--- config.mk ---
export PLATFORM = ihp-sg13g2
export DESIGN_NAME = module_keypad_encoder
export DESIGN_NICKNAME = d
export VERILOG_FILES = /design/src/rtl/module_keypad_encoder.sv
export SDC_FILE = /design/constraint.sdc
export NUM_CORES = 1
export LEC_CHECK = 0
export BUFFER_PORTS_ARGS = -buffer_cell sg13g2_buf_2
export CORE_ASPECT_RATIO = 1.1
export CORE_UTILIZATION = 40
export CTS_CLUSTER_SIZE = 5
export DETAILED_ROUTE_END_ITERATION = 8
export HOLD_SLACK_MARGIN = 0.1
export PLACE_DENSITY = 0.66
export SYNTH_ARGS = -nofsm -noshare
export SYNTH_HDL_FRONTEND = slang
export SYNTH_SLANG_ARGS = --single-unit
--- constraint.sdc ---
create_clock -name clk -period 3.12 [get_ports clk]
set_input_delay 0.312 -clock clk [delete_from_list [all_inputs] [get_ports clk]]
set_output_delay 0.312 -clock clk [all_outputs]
set_load 0.05 [all_outputs]
--- src/rtl/module_keypad_encoder.sv ---
// rtl/module_keypad_encoder.sv - 4x4 matrix keypad column scanner and key encoder
module module_keypad_encoder #(
  parameter int SCAN_DIV = 50000,
  parameter int CNT_W    = 16
) (
  input  logic       clk,
  input  logic       rst,
  input  logic [3:0] row_i,
  output logic [3:0] col_o,
  output logic [3:0] key_code_o,
  output logic       key_valid_o,
  output logic       key_held_o
);

  typedef enum logic {
    ST_SCAN,
    ST_WAIT_RELEASE
  } state_t;

  localparam logic [CNT_W-1:0] CNT_LAST = CNT_W'(SCAN_DIV - 1);

  state_t           state_q, state_d;
  logic [1:0]       col_idx_q, col_idx_d;
  logic [CNT_W-1:0] cnt_q, cnt_d;
  logic [3:0]       key_code_q, key_code_d;
  logic             key_valid_q, key_valid_d;
  logic             key_held_q, key_held_d;

  logic             row_single;
  logic [1:0]       row_idx;
  logic             cnt_done;

  // Row code table for one row/column intersection; * and # map to E and F.
  function automatic logic [3:0] map_key(input logic [1:0] r, input logic [1:0] c);
    logic [3:0] code;
    case ({r, c})
      4'b00_00: code = 4'h1;
      4'b00_01: code = 4'h2;
      4'b00_10: code = 4'h3;
      4'b00_11: code = 4'hA;
      4'b01_00: code = 4'h4;
      4'b01_01: code = 4'h5;
      4'b01_10: code = 4'h6;
      4'b01_11: code = 4'hB;
      4'b10_00: code = 4'h7;
      4'b10_01: code = 4'h8;
      4'b10_10: code = 4'h9;
      4'b10_11: code = 4'hC;
      4'b11_00: code = 4'hE;
      4'b11_01: code = 4'h0;
      4'b11_10: code = 4'hF;
      default:  code = 4'hD;
    endcase
    return code;
  endfunction

  // Exactly-one-row detection and row index; multi-key samples are rejected.
  always_comb begin
    row_single = (row_i != 4'b0000) && ((row_i & (row_i - 4'd1)) == 4'b0000);
    row_idx    = 2'd0;
    case (row_i)
      4'b0010: row_idx = 2'd1;
      4'b0100: row_idx = 2'd2;
      4'b1000: row_idx = 2'd3;
      default: row_idx = 2'd0;
    endcase
    cnt_done = (cnt_q == CNT_LAST);
  end

  // Next-state logic: column dwell/sample in SCAN, quiet-window qualification in WAIT_RELEASE.
  always_comb begin
    state_d     = state_q;
    col_idx_d   = col_idx_q;
    cnt_d       = cnt_q;
    key_code_d  = key_code_q;
    key_valid_d = 1'b0;
    key_held_d  = key_held_q;
    case (state_q)
      ST_SCAN: begin
        if (cnt_done) begin
          cnt_d = '0;
          if (row_single) begin
            key_code_d  = map_key(row_idx, col_idx_q);
            key_valid_d = 1'b1;
            key_held_d  = 1'b1;
            state_d     = ST_WAIT_RELEASE;
          end else begin
            col_idx_d = col_idx_q + 2'd1;
          end
        end else begin
          cnt_d = cnt_q + 1'b1;
        end
      end
      default: begin
        if (row_i != 4'b0000) begin
          cnt_d = '0;
        end else if (cnt_done) begin
          cnt_d      = '0;
          state_d    = ST_SCAN;
          key_held_d = 1'b0;
          col_idx_d  = col_idx_q + 2'd1;
        end else begin
          cnt_d = cnt_q + 1'b1;
        end
      end
    endcase
  end

  // State and output registers with synchronous reset.
  always_ff @(posedge clk) begin
    if (rst) begin
      state_q     <= ST_SCAN;
      col_idx_q   <= 2'd0;
      cnt_q       <= '0;
      key_code_q  <= 4'h0;
      key_valid_q <= 1'b0;
      key_held_q  <= 1'b0;
    end else begin
      state_q     <= state_d;
      col_idx_q   <= col_idx_d;
      cnt_q       <= cnt_d;
      key_code_q  <= key_code_d;
      key_valid_q <= key_valid_d;
      key_held_q  <= key_held_d;
    end
  end

  assign col_o       = 4'b0001 << col_idx_q;
  assign key_code_o  = key_code_q;
  assign key_valid_o = key_valid_q;
  assign key_held_o  = key_held_q;

endmodule
# After elaboration in Yosys (flattened, before gate mapping)

Memory sizes are Yosys's and may differ from the RTL's. A register that Yosys moved wholly into a read port is not among the register bits.
Cells that the tools add are included.

Bits of input ports: 6
Bits in registers: 21
Word-level logic and storage cells: 47
Bits in read-only memories: 64
Memories: 1
Output and inout bits: 10

Memories:

| name             | depth | width | read ports | clocked after memory_dff | wr ports | line | text |
|---|---|---|---|---|---|---|---|
| (name not given) | 16    | 4     | 1          | 1                        | 0        | 36   | `case ({r, c})` |

Reductions and logical operators: 10
Mux-type cells: 19
Bitwise operators: 2
Shift operators: 1
$add $sub $neg: 3
Equal/unequal tests: 6

Operators with widths:

| operator                                                            | count |
|---|---|
| 16-bit 2-to-1 mux                                                   | 3 |
| 16-bit by 1-bit adder with 16-bit output (second input constant)    | 1 |
| 16-bit == test (second input constant)                              | 1 |
| 1-bit 2-to-1 mux                                                    | 10 |
| 2-bit 2-to-1 mux                                                    | 5 |
| 4-bit AND reduction                                                 | 2 |
| 2-bit case mux with 3 select lines                                  | 1 |
| 2-bit nonzero test                                                  | 3 |
| 4-bit AND                                                           | 1 |
| 4-bit by 2-bit == test with 1-bit output (second input constant)    | 1 |
| 4-bit by 3-bit == test with 1-bit output (second input constant)    | 1 |
| 4-bit == test (second input constant)                               | 1 |
| 4-bit logical NOT                                                   | 1 |
| 2-bit != test (second input constant)                               | 2 |
| 4-bit nonzero test                                                  | 1 |
| 1-bit by 2-bit left shift with 4-bit output (first input constant)  | 1 |
| 4-bit by 1-bit subtractor with 4-bit output (second input constant) | 1 |
| 3-bit AND reduction                                                 | 1 |
| 2-bit by 1-bit adder with 2-bit output (second input constant)      | 1 |
| 2-bit OR reduction                                                  | 1 |
| 1-bit logical AND                                                   | 1 |
| 1-bit NOT                                                           | 1 |

# Depth between registers and ports, before layout

Gate-level depths: netlist of run 1.

Word-level depth: 7
Gate-level depth with buffers: 7
Gate-level depth less buffers: 5

# Least setup slack after synthesis of run 1

OpenSTA, ideal clock, no wires.

Kind: input to register
Start: input port row_i[1]
End: register col_idx_q[1]
Arrival time: 1.145 ns
Path slack: 1.853 ns
Data required time: 2.998 ns
Path buffers: 1
Library setup time: 0.122 ns
Cell stages on the path: 6
Path through: buf_2 -> nor2_1 -> a21o_1 -> nand4_1 -> nor3_1 -> mux2_1

Longest elaborated chain between the ends: 6
Elaborated cells on any way between the ends: 9
Those cells by class: add/sub: 1; eq/ne: 2; bitwise: 1; reduce/logical: 5

RTL lines:

| what                                        | line | text |
|---|---|---|
| start, declared                             | 8    | `input logic [3:0] row_i,` |
| 4-bit by 1-bit subtractor with 4-bit output | 59   | `row_single = (row_i != 4'b0000) && ((row_i & (row_i - 4'd1)) == 4'b0000);` |
| 4-bit AND                                   | 59   |  |
| 4-bit logical NOT                           | 59   |  |
| 1-bit logical AND                           | 59   |  |
| 2-bit != test (no source line)              | --   |  |
| 4-bit AND reduction (no source line) (*)    | --   |  |
| end signal, assigned                        | 120  | `col_idx_q <= col_idx_d;` |
| end, declared                               | 23   | `logic [1:0] col_idx_q, col_idx_d;` |

Every way passes the cells marked *; elsewhere a longest branch is shown, timed or not.
A chain may end at the register's enable or synchronous reset.

# Worst setup path in the final report of run 1

Start: register cnt_q[0]
End: register col_idx_q[1]

Longest elaborated chain between the ends: 3
Elaborated cells on any way between the ends: 4
Those cells by class: eq/ne: 1; reduce/logical: 3

RTL lines:

| what                                     | line | text |
|---|---|---|
| start, declared                          | 24   | `logic [CNT_W-1:0] cnt_q, cnt_d;` |
| start signal, assigned                   | 121  | `cnt_q <= cnt_d;` |
| 16-bit == test (*)                       | 67   | `cnt_done = (cnt_q == CNT_LAST);` |
| 2-bit nonzero test (no source line)      | --   |  |
| 4-bit AND reduction (no source line) (*) | --   |  |

Marked as above.

==> results of run 1 <==
==> flip-flops by register name, summed over array words and instances, names as in the netlist <==
| signal | cells |
|---|---|
| cnt_q | 16 |
| key_code_o | 4 |
| col_idx_q | 2 |
| key_held_o | 1 |
| key_valid_o | 1 |
| state_q | 1 |
==> layout by cell type (no fill, tap or decap) <==
cell,n
sg13g2_a21o_1,3
sg13g2_a21oi_1,6
sg13g2_a221oi_1,2
sg13g2_a22oi_1,3
sg13g2_and2_1,3
sg13g2_and4_1,1
sg13g2_buf_1,5
sg13g2_buf_2,15
sg13g2_buf_4,5
sg13g2_dfrbpq_1,25
sg13g2_inv_1,10
sg13g2_mux2_1,3
sg13g2_nand2_1,10
sg13g2_nand2b_1,5
sg13g2_nand3_1,7
sg13g2_nand3b_1,2
sg13g2_nand4_1,6
sg13g2_nor2_1,27
sg13g2_nor2b_1,7
sg13g2_nor3_1,4
sg13g2_nor4_1,1
sg13g2_nor4_2,1
sg13g2_o21ai_1,9
sg13g2_or2_1,3
sg13g2_or3_1,1
sg13g2_or4_1,1
sg13g2_tiehi,25
sg13g2_xnor2_1,5
sg13g2_xor2_1,11
==> metrics by stage <==
stage,hold WS (ps),utilization [%],worst slack [ps],instances,cell area [µm²]
6_report,333,48.9,1750,206,2920
5_1_grt,360,48.9,1590,206,2920
4_1_cts,333,48.9,1750,206,2920
3_5_place_dp,318,47.4,1740,198,2840
3_3_place_gp,298,47.4,1750,198,2840
2_1_floorplan,294,-,1850,184,2710
==> synth_stat cells, drive strengths merged (2+ instances only) <==
master,instances
nor2,27
o21ai,9
or2,3
nand3,7
mux2,3
dfrbpq,25
a21oi,6
nor3,4
nand2b,5
nand2,10
a221oi,2
xnor2,5
nand4,6
a22oi,3
and2,3
inv,7
buf,6
a21o,3
nand3b,2
nor4,2
nor2b,7
xor2,11
==> per-layer routing <==
| layer | vias up | global-route usage [%] |
|---|---|---|
| Metal1 | 631 | - |
| Metal2 | 495 | 11.3 |
| Metal3 | 17 | 6.76 |
| Metal4 | 0 | 0 |
| Metal5 | - | 0 |
==> final cells by class <==
class	count	area share, %
clock buffers	5	2.48
clock inverters	3	0.558
inverters	7	1.30
multi-input cells	121	41.7
flip-flops and latches	25	41.9
tie cells	25	6.20
repair buffers	20	5.89
==> path summary, 6_finish.rpt <==
check	start	to	cells past startpoint	slack [ps]
worst max-delay path	cnt_q[0]$_SDFF_PP0_	col_idx_q[1]$_SDFFE_PP0P_	5	1750
worst min-delay path	cnt_q[0]$_SDFF_PP0_	cnt_q[0]$_SDFF_PP0_	1	330
worst min register to register	cnt_q[0]$_SDFF_PP0_	cnt_q[0]$_SDFF_PP0_	1	330
worst max register to register	cnt_q[0]$_SDFF_PP0_	col_idx_q[1]$_SDFFE_PP0P_	5	1750
==> kinds of logic (layout without fill, tap and decap cells) <==
family / count (synthesis) / after routing
XOR/XNOR: 16 / 16
multiplexers: 3 / 3
buffers and inverters: 13 / 35
AND/OR/NAND/NOR: 79 / 79
other: 1 / 25
flip-flops: 25 / 25
AO/OA/AOI/OAI: 23 / 23
==> report_power, final <==
| part | total, W | switching [W] | internal (W) |
|---|---|---|---|
| sequential | 0.000438 | 0.00000249 | 0.000436 |
| clock | 0.000132 | 0.0000701 | 0.0000622 |
| combinational | 0.0000275 | 0.0000178 | 0.00000978 |
==> load_flow_metrics.sql, run 1 <==
INSERT INTO impl_metrics (metric_group, metric, value, unit) VALUES
('clock_tree', 'cts-htree-levels', '2', ''),
('setup_path', 'crit_path_max_fanout', '6', ''),
('clock_tree', 'cts_inserted_buffers', '5', ''),
('clock_tree', 'maximum_count_of_clock_buffers_along_a_single_path', '2', ''),
('logic_synthesis', 'synth-xor-area-share', '9.16', '%'),
('drt', 'initialDrtViolationCount', '60', ''),
('setup_path', 'critical_path.max_stage_delay', '250', 'ps'),
('floorplanning', 'fp.dieArea', '0.0131', 'mm²'),
('logic_synthesis', 'mappedNetlistArea', '0.00254', 'mm²'),
('timing', 'fin_setup_tns', '0', 'ps'),
('clock_tree', 'clkTransAtPathRegs', '50', 'ps'),
('finish', 'antenna_cells_inserted', '0', ''),
('timing', 'final_hold_viol_count', '0', ''),
('logic_synthesis', 'synthFlopType', 'sg13g2_dfrbpq_1', ''),
('global_routing', 'antenna_found_initial', '0', ''),
('timing', 'finalClockSkew', '6.34', 'ps'),
('drt', 'topRoutingLayerUsed', 'Metal4', ''),
('worst_hold_path', 'hold_path_class', 'flop to flop', ''),
('setup_path', 'critical_path_arrival', '1450', 'ps'),
('logic_synthesis', 'yosys.area.top_type_share', '48.3', '%'),
('timing', 'max_transition_viols_final', '0', ''),
('logic_synthesis', 'synth.mux.area_fraction', '2.15', '%'),
('clock_tree', 'cts_resized', '0', ''),
('timing', 'worstMarginPinSlew', '381', 'ps'),
('clock_tree', 'clk_root_buffer_cell', 'sg13g2_buf_4', ''),
('drt', 'drt.antenna.violating_nets', '0', ''),
('setup_path', 'path_buf_inv', '0', ''),
('finish', 'multi_input_comb_area', '0.00122', 'mm²'),
('finish', 'register_area', '0.00122', 'mm²'),
('setup_path', 'crit_top_cell', 'sg13g2_nand4_1', ''),
('drt', 'num_vias', '1143', ''),
('logic_synthesis', 'netlist-cell-type-count', '28', ''),
('drt', 'post_drt_via_cell_ratio', '5.55', ''),
('finish', 'finish.net_count', '211', ''),
('clock_tree', 'clk-insertion-delay-late', '190', 'ps'),
('timing', 'finalCriticalPeriod', '1370', 'ps'),
('global_routing', 'grt_overflow_total', '0', ''),
('timing', 'drv_fanout', '0', ''),
('floorplanning', 'ioPinCount', '16', ''),
('timing', 'timing.final.crit_share', '44.0', '%'),
('status', 'outcome', 'finished clean', ''),
('run', 'maxCapViolCount', '0', ''),
('clock_tree', 'post-cts-setup-buffer-count', '0', ''),
('setup_path', 'critPathTopFamily', 'simple AND/OR/NAND/NOR gates', ''),
('floorplanning', 'taps', '0', ''),
('logic_synthesis', 'synth_compound_area_share', '9.29', '%'),
('floorplanning', 'row_count', '21', ''),
('power_and_ir_drop', 'p_total', '0.000598', 'W'),
('drt', 'route.detailed.wl_per_inst', '19.1', 'µm'),
('placed_design', 'gpl.final_weighted_congestion', '0.438', ''),
('logic_synthesis', 'ys_warnings', '1', ''),
('global_routing', 'number_of_global_route_vias_before_repair', '1092', ''),
('power_and_ir_drop', 'cellPowerDensity', '204', 'mW/mm²'),
('setup_path', 'worst_path_max_delay_cell', 'sg13g2_nand4_1', ''),
('drt', 'metal4RoutedLength', '69', 'µm'),
('floorplanning', 'core-area', '0.00598', 'mm²'),
('finish', 'share_of_post_route_cells_with_drive_strength_above_1', '10.2', '%'),
('timing', 'final-setup-viol-count', '0', ''),
('drt', 'remaining_drc_errors', '0', ''),
('drt', 'dr_wl_metal3', '1690', 'µm'),
('drt', 'routedLengthmetal2', '2180', 'µm'),
('power_and_ir_drop', 'power_leakage', '201', 'nW'),
('logic_synthesis', 'largest_family_of_logic_cells_by_synthesized_area', 'simple AND/OR/NAND/NOR gates', ''),
('clock_tree', 'cts.hold.buffers_added', '0', ''),
('timing', 'rsz0062_at_grt', 'false', ''),
('logic_synthesis', 'synth_sequential_area_ratio', '48.3', '%'),
('logic_synthesis', 'yosysTopAreaCell', 'sg13g2_dfrbpq_1', ''),
('placed_design', 'place.port_buffers', '15', ''),
('logic_synthesis', 'synth_seq_cells', '25', ''),
('setup_path', 'crit_path_cell_trace', 'nand4_1 > nor4_2 > nand4_1 > nor3_1 > mux2_1', ''),
('timing', 'fmax', '728', 'MHz');
No activity file was read; power rests on OpenSTA's default activity.
==> run 2, diff against run 1 <==
Settings changed: PLACE_DENSITY 0.66 to 0.68.
Clock period 3.12 ns to 1.2 ns, I/O delays scaled along.
==> load_flow_metrics.sql, run 2 (same netlist as run 1, synthesis figures left out) <==
INSERT INTO impl_metrics (metric_group, metric, value, unit) VALUES
('finish', 'antenna_cells_inserted', '0', ''),
('floorplanning', 'die-width', '111', 'µm'),
('placed_design', 'post-dp-hpwl', '3210', 'µm'),
('clock_tree', 'post-cts-setup-buffer-count', '0', ''),
('setup_path', 'critical_path_arrival', '1190', 'ps'),
('finish', 'final_common_cell', 'sg13g2_nor2_1', ''),
('setup_path', 'crit_path_cell_trace', 'nand4_1 > nor4_2 > nand3_1 > buf_4 > or2_1 > mux2_1', ''),
('clock_tree', 'cts.sink_count', '25', ''),
('timing', 'fmax', '900', 'MHz'),
('drt', 'dr_wl_metal3', '1640', 'µm'),
('drt', 'drt-pass1-iter-count', '4', ''),
('drt', 'post_drt_via_cell_ratio', '5.46', ''),
('floorplanning', 'core-area', '0.00598', 'mm²'),
('timing', 'final-setup-viol-count', '0', ''),
('timing', 'final_hold_viol_count', '0', ''),
('floorplanning', 'taps', '0', ''),
('timing', 'fin_setup_tns', '0', 'ps'),
('clock_tree', 'clkTransAtPathRegs', '50', 'ps'),
('placed_design', 'place.port_buffers', '15', ''),
('clock_tree', 'maximum_count_of_clock_buffers_along_a_single_path', '2', ''),
('worst_hold_path', 'hold_path_class', 'input port to flop', ''),
('finish', 'register_with_the_highest_flop_count', 'cnt_q', ''),
('placed_design', 'place_area', '0.00294', 'mm²'),
('timing', 'drv_fanout', '0', ''),
('finish', 'design_area', '0.00306', 'mm²'),
('global_routing', 'grt_start_max_net_pins', '9', ''),
('setup_path', 'crit_path_max_fanout', '6', ''),
('timing', 'max_transition_viols_final', '0', ''),
('timing', 'finalHoldWorstSlack', '182', 'ps'),
('drt', 'routedLengthmetal2', '2340', 'µm'),
('clock_tree', 'clk-insertion-delay-late', '190', 'ps'),
('clock_tree', 'cts.hold.buffers_added', '0', ''),
('global_routing', 'number_of_global_route_vias_before_repair', '1177', ''),
('finish', 'max_reg_flops', '16', ''),
('clock_tree', 'cts_resized', '0', ''),
('status', 'outcome', 'finished clean', ''),
('setup_path', 'criticalPathCategory', 'flop to flop', ''),
('run', 'maxCapViolCount', '0', ''),
('power_and_ir_drop', 'max_vdd_drop', '3.24', 'mV'),
('global_routing', 'antenna_found_initial', '0', ''),
('floorplanning', 'row_count', '21', ''),
('floorplanning', 'start_util', '42.4', '%'),
('drt', 'route.detailed.wl_per_inst', '18.5', 'µm'),
('timing', 'rsz0062_at_grt', 'false', ''),
('floorplanning', 'ioPinCount', '16', ''),
('drt', 'remaining_drc_errors', '0', ''),
('global_routing', 'grt_first_pass_wirelength', '6630', 'µm'),
('floorplanning', 'die_height', '119', 'µm'),
('drt', 'metal4RoutedLength', '59', 'µm'),
('drt', 'drt-total-wl', '4040', 'µm'),
('power_and_ir_drop', 'power_leakage', '189', 'nW'),
('floorplanning', 'fp.dieArea', '0.0131', 'mm²'),
('timing', 'finalClockSkew', '5.89', 'ps'),
('setup_path', 'critical_path.startpoint_type', 'flop', ''),
('clock_tree', 'clk_root_buffer_cell', 'sg13g2_buf_4', ''),
('setup_path', 'worst_path_max_delay_cell', 'sg13g2_dfrbpq_1', ''),
('clock_tree', 'cts-htree-levels', '2', ''),
('placed_design', 'gpl.final_weighted_congestion', '0.436', ''),
('drt', 'initialDrtViolationCount', '59', ''),
('global_routing', 'grt.total_usage', '4.47', '%'),
('global_routing', 'grt_overflow_total', '0', ''),
('clock_tree', 'cts_inserted_buffers', '5', ''),
('timing', 'worstMarginPinSlew', '167', 'ps'),
('finish', 'top_library_cells_by_usage_in_the_layout_fill_and_taps_aside', 'sg13g2_nor2_1 (27), sg13g2_dfrbpq_1 (25), sg13g2_tiehi (25)', ''),
('finish', 'area_delta_synth_final', '20.5', '%'),
('drt', 'num_vias', '1195', ''),
('timing', 'finalCriticalPeriod', '1110', 'ps'),
('clock_tree', 'tritoncts_clock_tree', 'built', ''),
('timing', 'headroom_to_the_max_slew_limit', '93.3', '%'),
('setup_path', 'data_required_time_of_the_critical_path', '1280', 'ps'),
('setup_path', 'critical_path.max_stage_delay', '190', 'ps'),
('power_and_ir_drop', 'cellPowerDensity', '507', 'mW/mm²'),
('setup_path', 'critical_path.endpoint_type', 'flop', ''),
('drt', 'drt.antenna.violating_nets', '0', ''),
('timing', 'timing.final.crit_share', '92.6', '%'),
('finish', 'finish.net_count', '224', ''),
('finish', 'share_of_post_route_cells_with_drive_strength_above_1', '12.8', '%');
==> run 2: cell type report <==
| cell class | instances | area, µm² |
|---|---|---|
| fillers | 366 | 2920 |
| multi-input cells | 121 | 1240 |
| flip-flops and latches | 25 | 1220 |
| repair buffers | 33 | 279 |
| tie cells | 25 | 181 |
| clock buffers | 5 | 72.6 |
| inverters | 7 | 38.1 |
| clock inverters | 3 | 16.3 |
==> run 2: critical path, delay by kind of cell (launching register included) <==
family	cells	cell delay [ps]
buffers and inverters	1	110
muxes	1	140
DFF	1	190
and+or+nand+nor	4	580
==> run 2: power breakdown <==
group / total (W) / switching (W) / internal (W)
Combinational: 0.0000804 / 0.0000520 / 0.0000284
Sequential: 0.00114 / 0.00000215 / 0.00113
Clock: 0.000334 / 0.000173 / 0.000161
==> run 2: final timing paths <==
path | startpoint | end | slack [ps] | depth (start not counted)
max reg2reg | cnt_q[3]$_SDFF_PP0_ | key_code_o[0]$_SDFFE_PP0P_ | 90 | 6
max | cnt_q[3]$_SDFF_PP0_ | key_code_o[0]$_SDFFE_PP0P_ | 90 | 6
min | rst | col_idx_q[1]$_SDFFE_PP0P_ | 180 | 3
min reg2reg | key_code_o[2]$_SDFFE_PP0P_ | key_code_o[2]$_SDFFE_PP0P_ | 320 | 2
==> run 2: stage by stage <==
stage | setup WS, ps | instances | total power [W] | util (%)
after detailed placement | 36.9 | 211 | 0.00123 | 49.1
after floorplan | 5.27 | 184 | 0.00121 | -
after CTS | 15.1 | 219 | 0.00157 | 50.6
after global routing | 1.06 | 219 | 0.00161 | 51.1
after global placement | 54.3 | 211 | 0.00123 | 49.1
final | 88.3 | 219 | 0.00155 | 51.1
==> run 2: per-layer routing <==
layer,track usage (%),vias up,share of wire (%)
Metal1,-,654,-
Metal2,12.3,523,58
Metal3,6.40,18,41
Metal4,0,0,1.5
Metal5,0,-,0
==> run 3, diff against run 2 <==
Settings changed: CORE_MARGIN set to 25, PLACE_DENSITY 0.68 to 0.59, REMOVE_ABC_BUFFERS set to 1.
==> load_flow_metrics.sql, run 3 (same netlist as run 1, synthesis figures left out) <==
INSERT INTO impl_metrics (metric_group, metric, value, unit) VALUES
('timing', 'drv_fanout', '0', ''),
('power_and_ir_drop', 'cellPowerDensity', '502', 'mW/mm²'),
('placed_design', 'gpl.final_weighted_congestion', '0.491', ''),
('drt', 'post_drt_via_cell_ratio', '5.39', ''),
('floorplanning', 'row_count', '21', ''),
('clock_tree', 'clkTransAtPathRegs', '50', 'ps'),
('clock_tree', 'maximum_count_of_clock_buffers_along_a_single_path', '2', ''),
('finish', 'top_library_cells_by_usage_in_the_layout_fill_and_taps_aside', 'sg13g2_nor2_1 (27), sg13g2_tiehi (25), sg13g2_dfrbpq_1 (23)', ''),
('status', 'outcome', 'finished clean', ''),
('drt', 'initialDrtViolationCount', '77', ''),
('setup_path', 'crit_path_max_fanout', '4', ''),
('timing', 'timing.final.crit_share', '95.1', '%'),
('finish', 'area_delta_synth_final', '23.0', '%'),
('floorplanning', 'fp.dieArea', '0.0168', 'mm²'),
('timing', 'finalHoldWorstSlack', '208', 'ps'),
('floorplanning', 'taps', '0', ''),
('clock_tree', 'clk_root_buffer_cell', 'sg13g2_buf_4', ''),
('drt', 'remaining_drc_errors', '0', ''),
('floorplanning', 'core-area', '0.00598', 'mm²'),
('floorplanning', 'die_height', '134', 'µm'),
('drt', 'route.detailed.wl_per_inst', '19.2', 'µm'),
('run', 'maxCapViolCount', '0', ''),
('clock_tree', 'tritoncts_clock_tree', 'built', ''),
('setup_path', 'reg2reg_setup_slack', '60', 'ps'),
('power_and_ir_drop', 'p_total', '0.00157', 'W'),
('global_routing', 'grt_overflow_total', '0', ''),
('floorplanning', 'die-width', '126', 'µm'),
('setup_path', 'critical_path.endpoint_type', 'flop', ''),
('clock_tree', 'cts-htree-levels', '2', ''),
('floorplanning', 'ioPinCount', '16', ''),
('worst_hold_path', 'hold_path_class', 'input port to flop', ''),
('finish', 'multi_input_comb_area', '0.00125', 'mm²'),
('finish', 'antenna_cells_inserted', '0', ''),
('timing', 'final_hold_viol_count', '0', ''),
('finish', 'register_with_the_highest_flop_count', 'cnt_q', ''),
('clock_tree', 'cts_inserted_buffers', '5', ''),
('placed_design', 'post-dp-hpwl', '3350', 'µm'),
('clock_tree', 'cts.sink_count', '25', ''),
('setup_path', 'data_required_time_of_the_critical_path', '1270', 'ps'),
('setup_path', 'crit_path_cell_trace', 'nand4_1 > nor4_2 > nand3_1 > buf_4 > buf_2 > o21ai_1 > a21oi_2', ''),
('power_and_ir_drop', 'power_leakage', '186', 'nW'),
('finish', 'final_common_cell', 'sg13g2_nor2_1', ''),
('drt', 'drt.antenna.violating_nets', '0', ''),
('worst_hold_path', 'holdPathStages', '3', ''),
('setup_path', 'criticalPathCategory', 'flop to flop', ''),
('setup_path', 'critPathTopFamily', 'simple AND/OR/NAND/NOR gates', ''),
('timing', 'fmax', '876', 'MHz'),
('finish', 'num-fill-cells', '363', ''),
('timing', 'final-setup-viol-count', '0', ''),
('finish', 'finish.net_count', '230', ''),
('clock_tree', 'clk-insertion-delay-late', '190', 'ps'),
('setup_path', 'critical_path.startpoint_type', 'flop', ''),
('placed_design', 'place.port_buffers', '15', ''),
('drt', 'drt-pass1-iter-count', '4', ''),
('timing', 'max_transition_viols_final', '0', ''),
('global_routing', 'grt_start_max_net_pins', '9', ''),
('setup_path', 'path_buf_inv', '2', ''),
('setup_path', 'critical_path_arrival', '1210', 'ps'),
('setup_path', 'critical_path.max_stage_delay', '190', 'ps'),
('drt', 'drt-total-wl', '4320', 'µm'),
('power_and_ir_drop', 'max_vdd_drop', '6.37', 'mV'),
('worst_hold_path', 'hold_path_startpoint', 'row_i[0]', ''),
('global_routing', 'antenna_found_initial', '0', ''),
('setup_path', 'depth_of_the_most_critical_reg_to_reg_path', '7', ''),
('finish', 'max_reg_flops', '16', ''),
('setup_path', 'regToRegStartpoint', 'cnt_q[3]$_SDFF_PP0_', ''),
('setup_path', 'worst_path_max_delay_cell', 'sg13g2_dfrbpq_1', ''),
('global_routing', 'grt.total_usage', '3.51', '%'),
('drt', 'num_vias', '1212', ''),
('worst_hold_path', 'holdPathEnd', 'key_code_o[2]$_SDFFE_PP0P_', ''),
('setup_path', 'rr_endpoint', 'key_code_o[3]$_SDFFE_PP0P_', ''),
('global_routing', 'grt_first_pass_wirelength', '6680', 'µm'),
('timing', 'finalCriticalPeriod', '1140', 'ps'),
('finish', 'share_of_post_route_cells_with_drive_strength_above_1', '13.8', '%'),
('timing', 'rsz0062_at_grt', 'true', ''),
('timing', 'finalClockSkew', '5.88', 'ps'),
('floorplanning', 'start_util', '42.4', '%'),
('timing', 'worstMarginPinSlew', '185', 'ps'),
('finish', 'register_area', '0.00123', 'mm²'),
('global_routing', 'number_of_global_route_vias_before_repair', '1120', ''),
('timing', 'headroom_to_the_max_slew_limit', '92.6', '%');
-- run 3: cell count changes in the layout (fill, tap and decap cells not counted) --
cell                  previous run  this run
sg13g2_a21oi_1                   6         5
sg13g2_buf_1                    14        19
sg13g2_dlygate4sd3_1             0         1
sg13g2_a21oi_2                   0         1
sg13g2_dfrbpq_1                 25        23
sg13g2_dfrbpq_2                  0         2
-- run 3: worst max path at each step --
stage	from	to	slack (ps)	depth (start not counted)
floorplan	cnt_q[1]$_SDFF_PP0_	col_idx_q[1]$_SDFFE_PP0P_	5	5
global placement	cnt_q[8]$_SDFF_PP0_	key_code_o[3]$_SDFFE_PP0P_	3	6
detailed placement	cnt_q[3]$_SDFF_PP0_	key_code_o[3]$_SDFFE_PP0P_	-20	6
CTS	cnt_q[6]$_SDFF_PP0_	key_code_o[3]$_SDFFE_PP0P_	5	8
global route	cnt_q[3]$_SDFF_PP0_	key_code_o[3]$_SDFFE_PP0P_	-40	7
finish	cnt_q[3]$_SDFF_PP0_	key_code_o[3]$_SDFFE_PP0P_	60	7
-- run 3: cell type report --
class | count | area share, %
Inverter | 7 | 1.22
Tie cell | 25 | 5.82
Timing Repair Buffer | 39 | 10.6
Clock inverter | 3 | 0.524
Sequential cell | 25 | 39.4
Multi-Input combinational cell | 121 | 40.1
Clock buffer | 5 | 2.33
-- run 3: power by group --
group          internal (W)  switching (W)
clock              0.000162       0.000187
sequential          0.00113     0.00000226
combinational     0.0000307      0.0000517
total               0.00133       0.000241
-- run 3: what timing repair did --
action,in CTS,in global routing
pin swaps,1,8
setup buffers,1,5
endpoints found under the setup margin,5,9
hold endpoints to repair,2,0
gates resized for setup,3,6
hold buffers,1,0
-- run 3: worst reg2reg max path: stages (launching register included) --
cell             delay [ps]
sg13g2_dfrbpq_1         190
sg13g2_nand4_1          170
sg13g2_nor4_2           150
sg13g2_nand3_1          120
sg13g2_buf_4            100
sg13g2_buf_2             80
sg13g2_o21ai_1          120
sg13g2_a21oi_2           90
-- run 3: through the flow --
| step | instance area, µm² | util [%] | std cells | TNS (ps) | setup WS [ps] |
|---|---|---|---|---|---|
| detailed placement | 2920 | 48.9 | 210 | -22.3 | -21.3 |
| global placement | 2920 | 48.9 | 210 | 0 | 2.54 |
| floorplan | 2660 | - | 178 | 0 | 5.28 |
| finish | 3120 | 52.1 | 225 | 0 | 59.0 |
| global route | 3120 | 52.1 | 225 | -133 | -41.7 |
| CTS | 3060 | 51.1 | 220 | 0 | 5.19 |
-- run 3: routing by layer --
metal | track usage [%] | up-vias | wire length (µm) | part of all wire, %
Metal5 | 0 | - | 0 | 0
Metal4 | 0 | 0 | 92 | 2.1
Metal3 | 5.47 | 18 | 1880 | 43
Metal2 | 8.98 | 527 | 2350 | 54
Metal1 | - | 667 | - | -
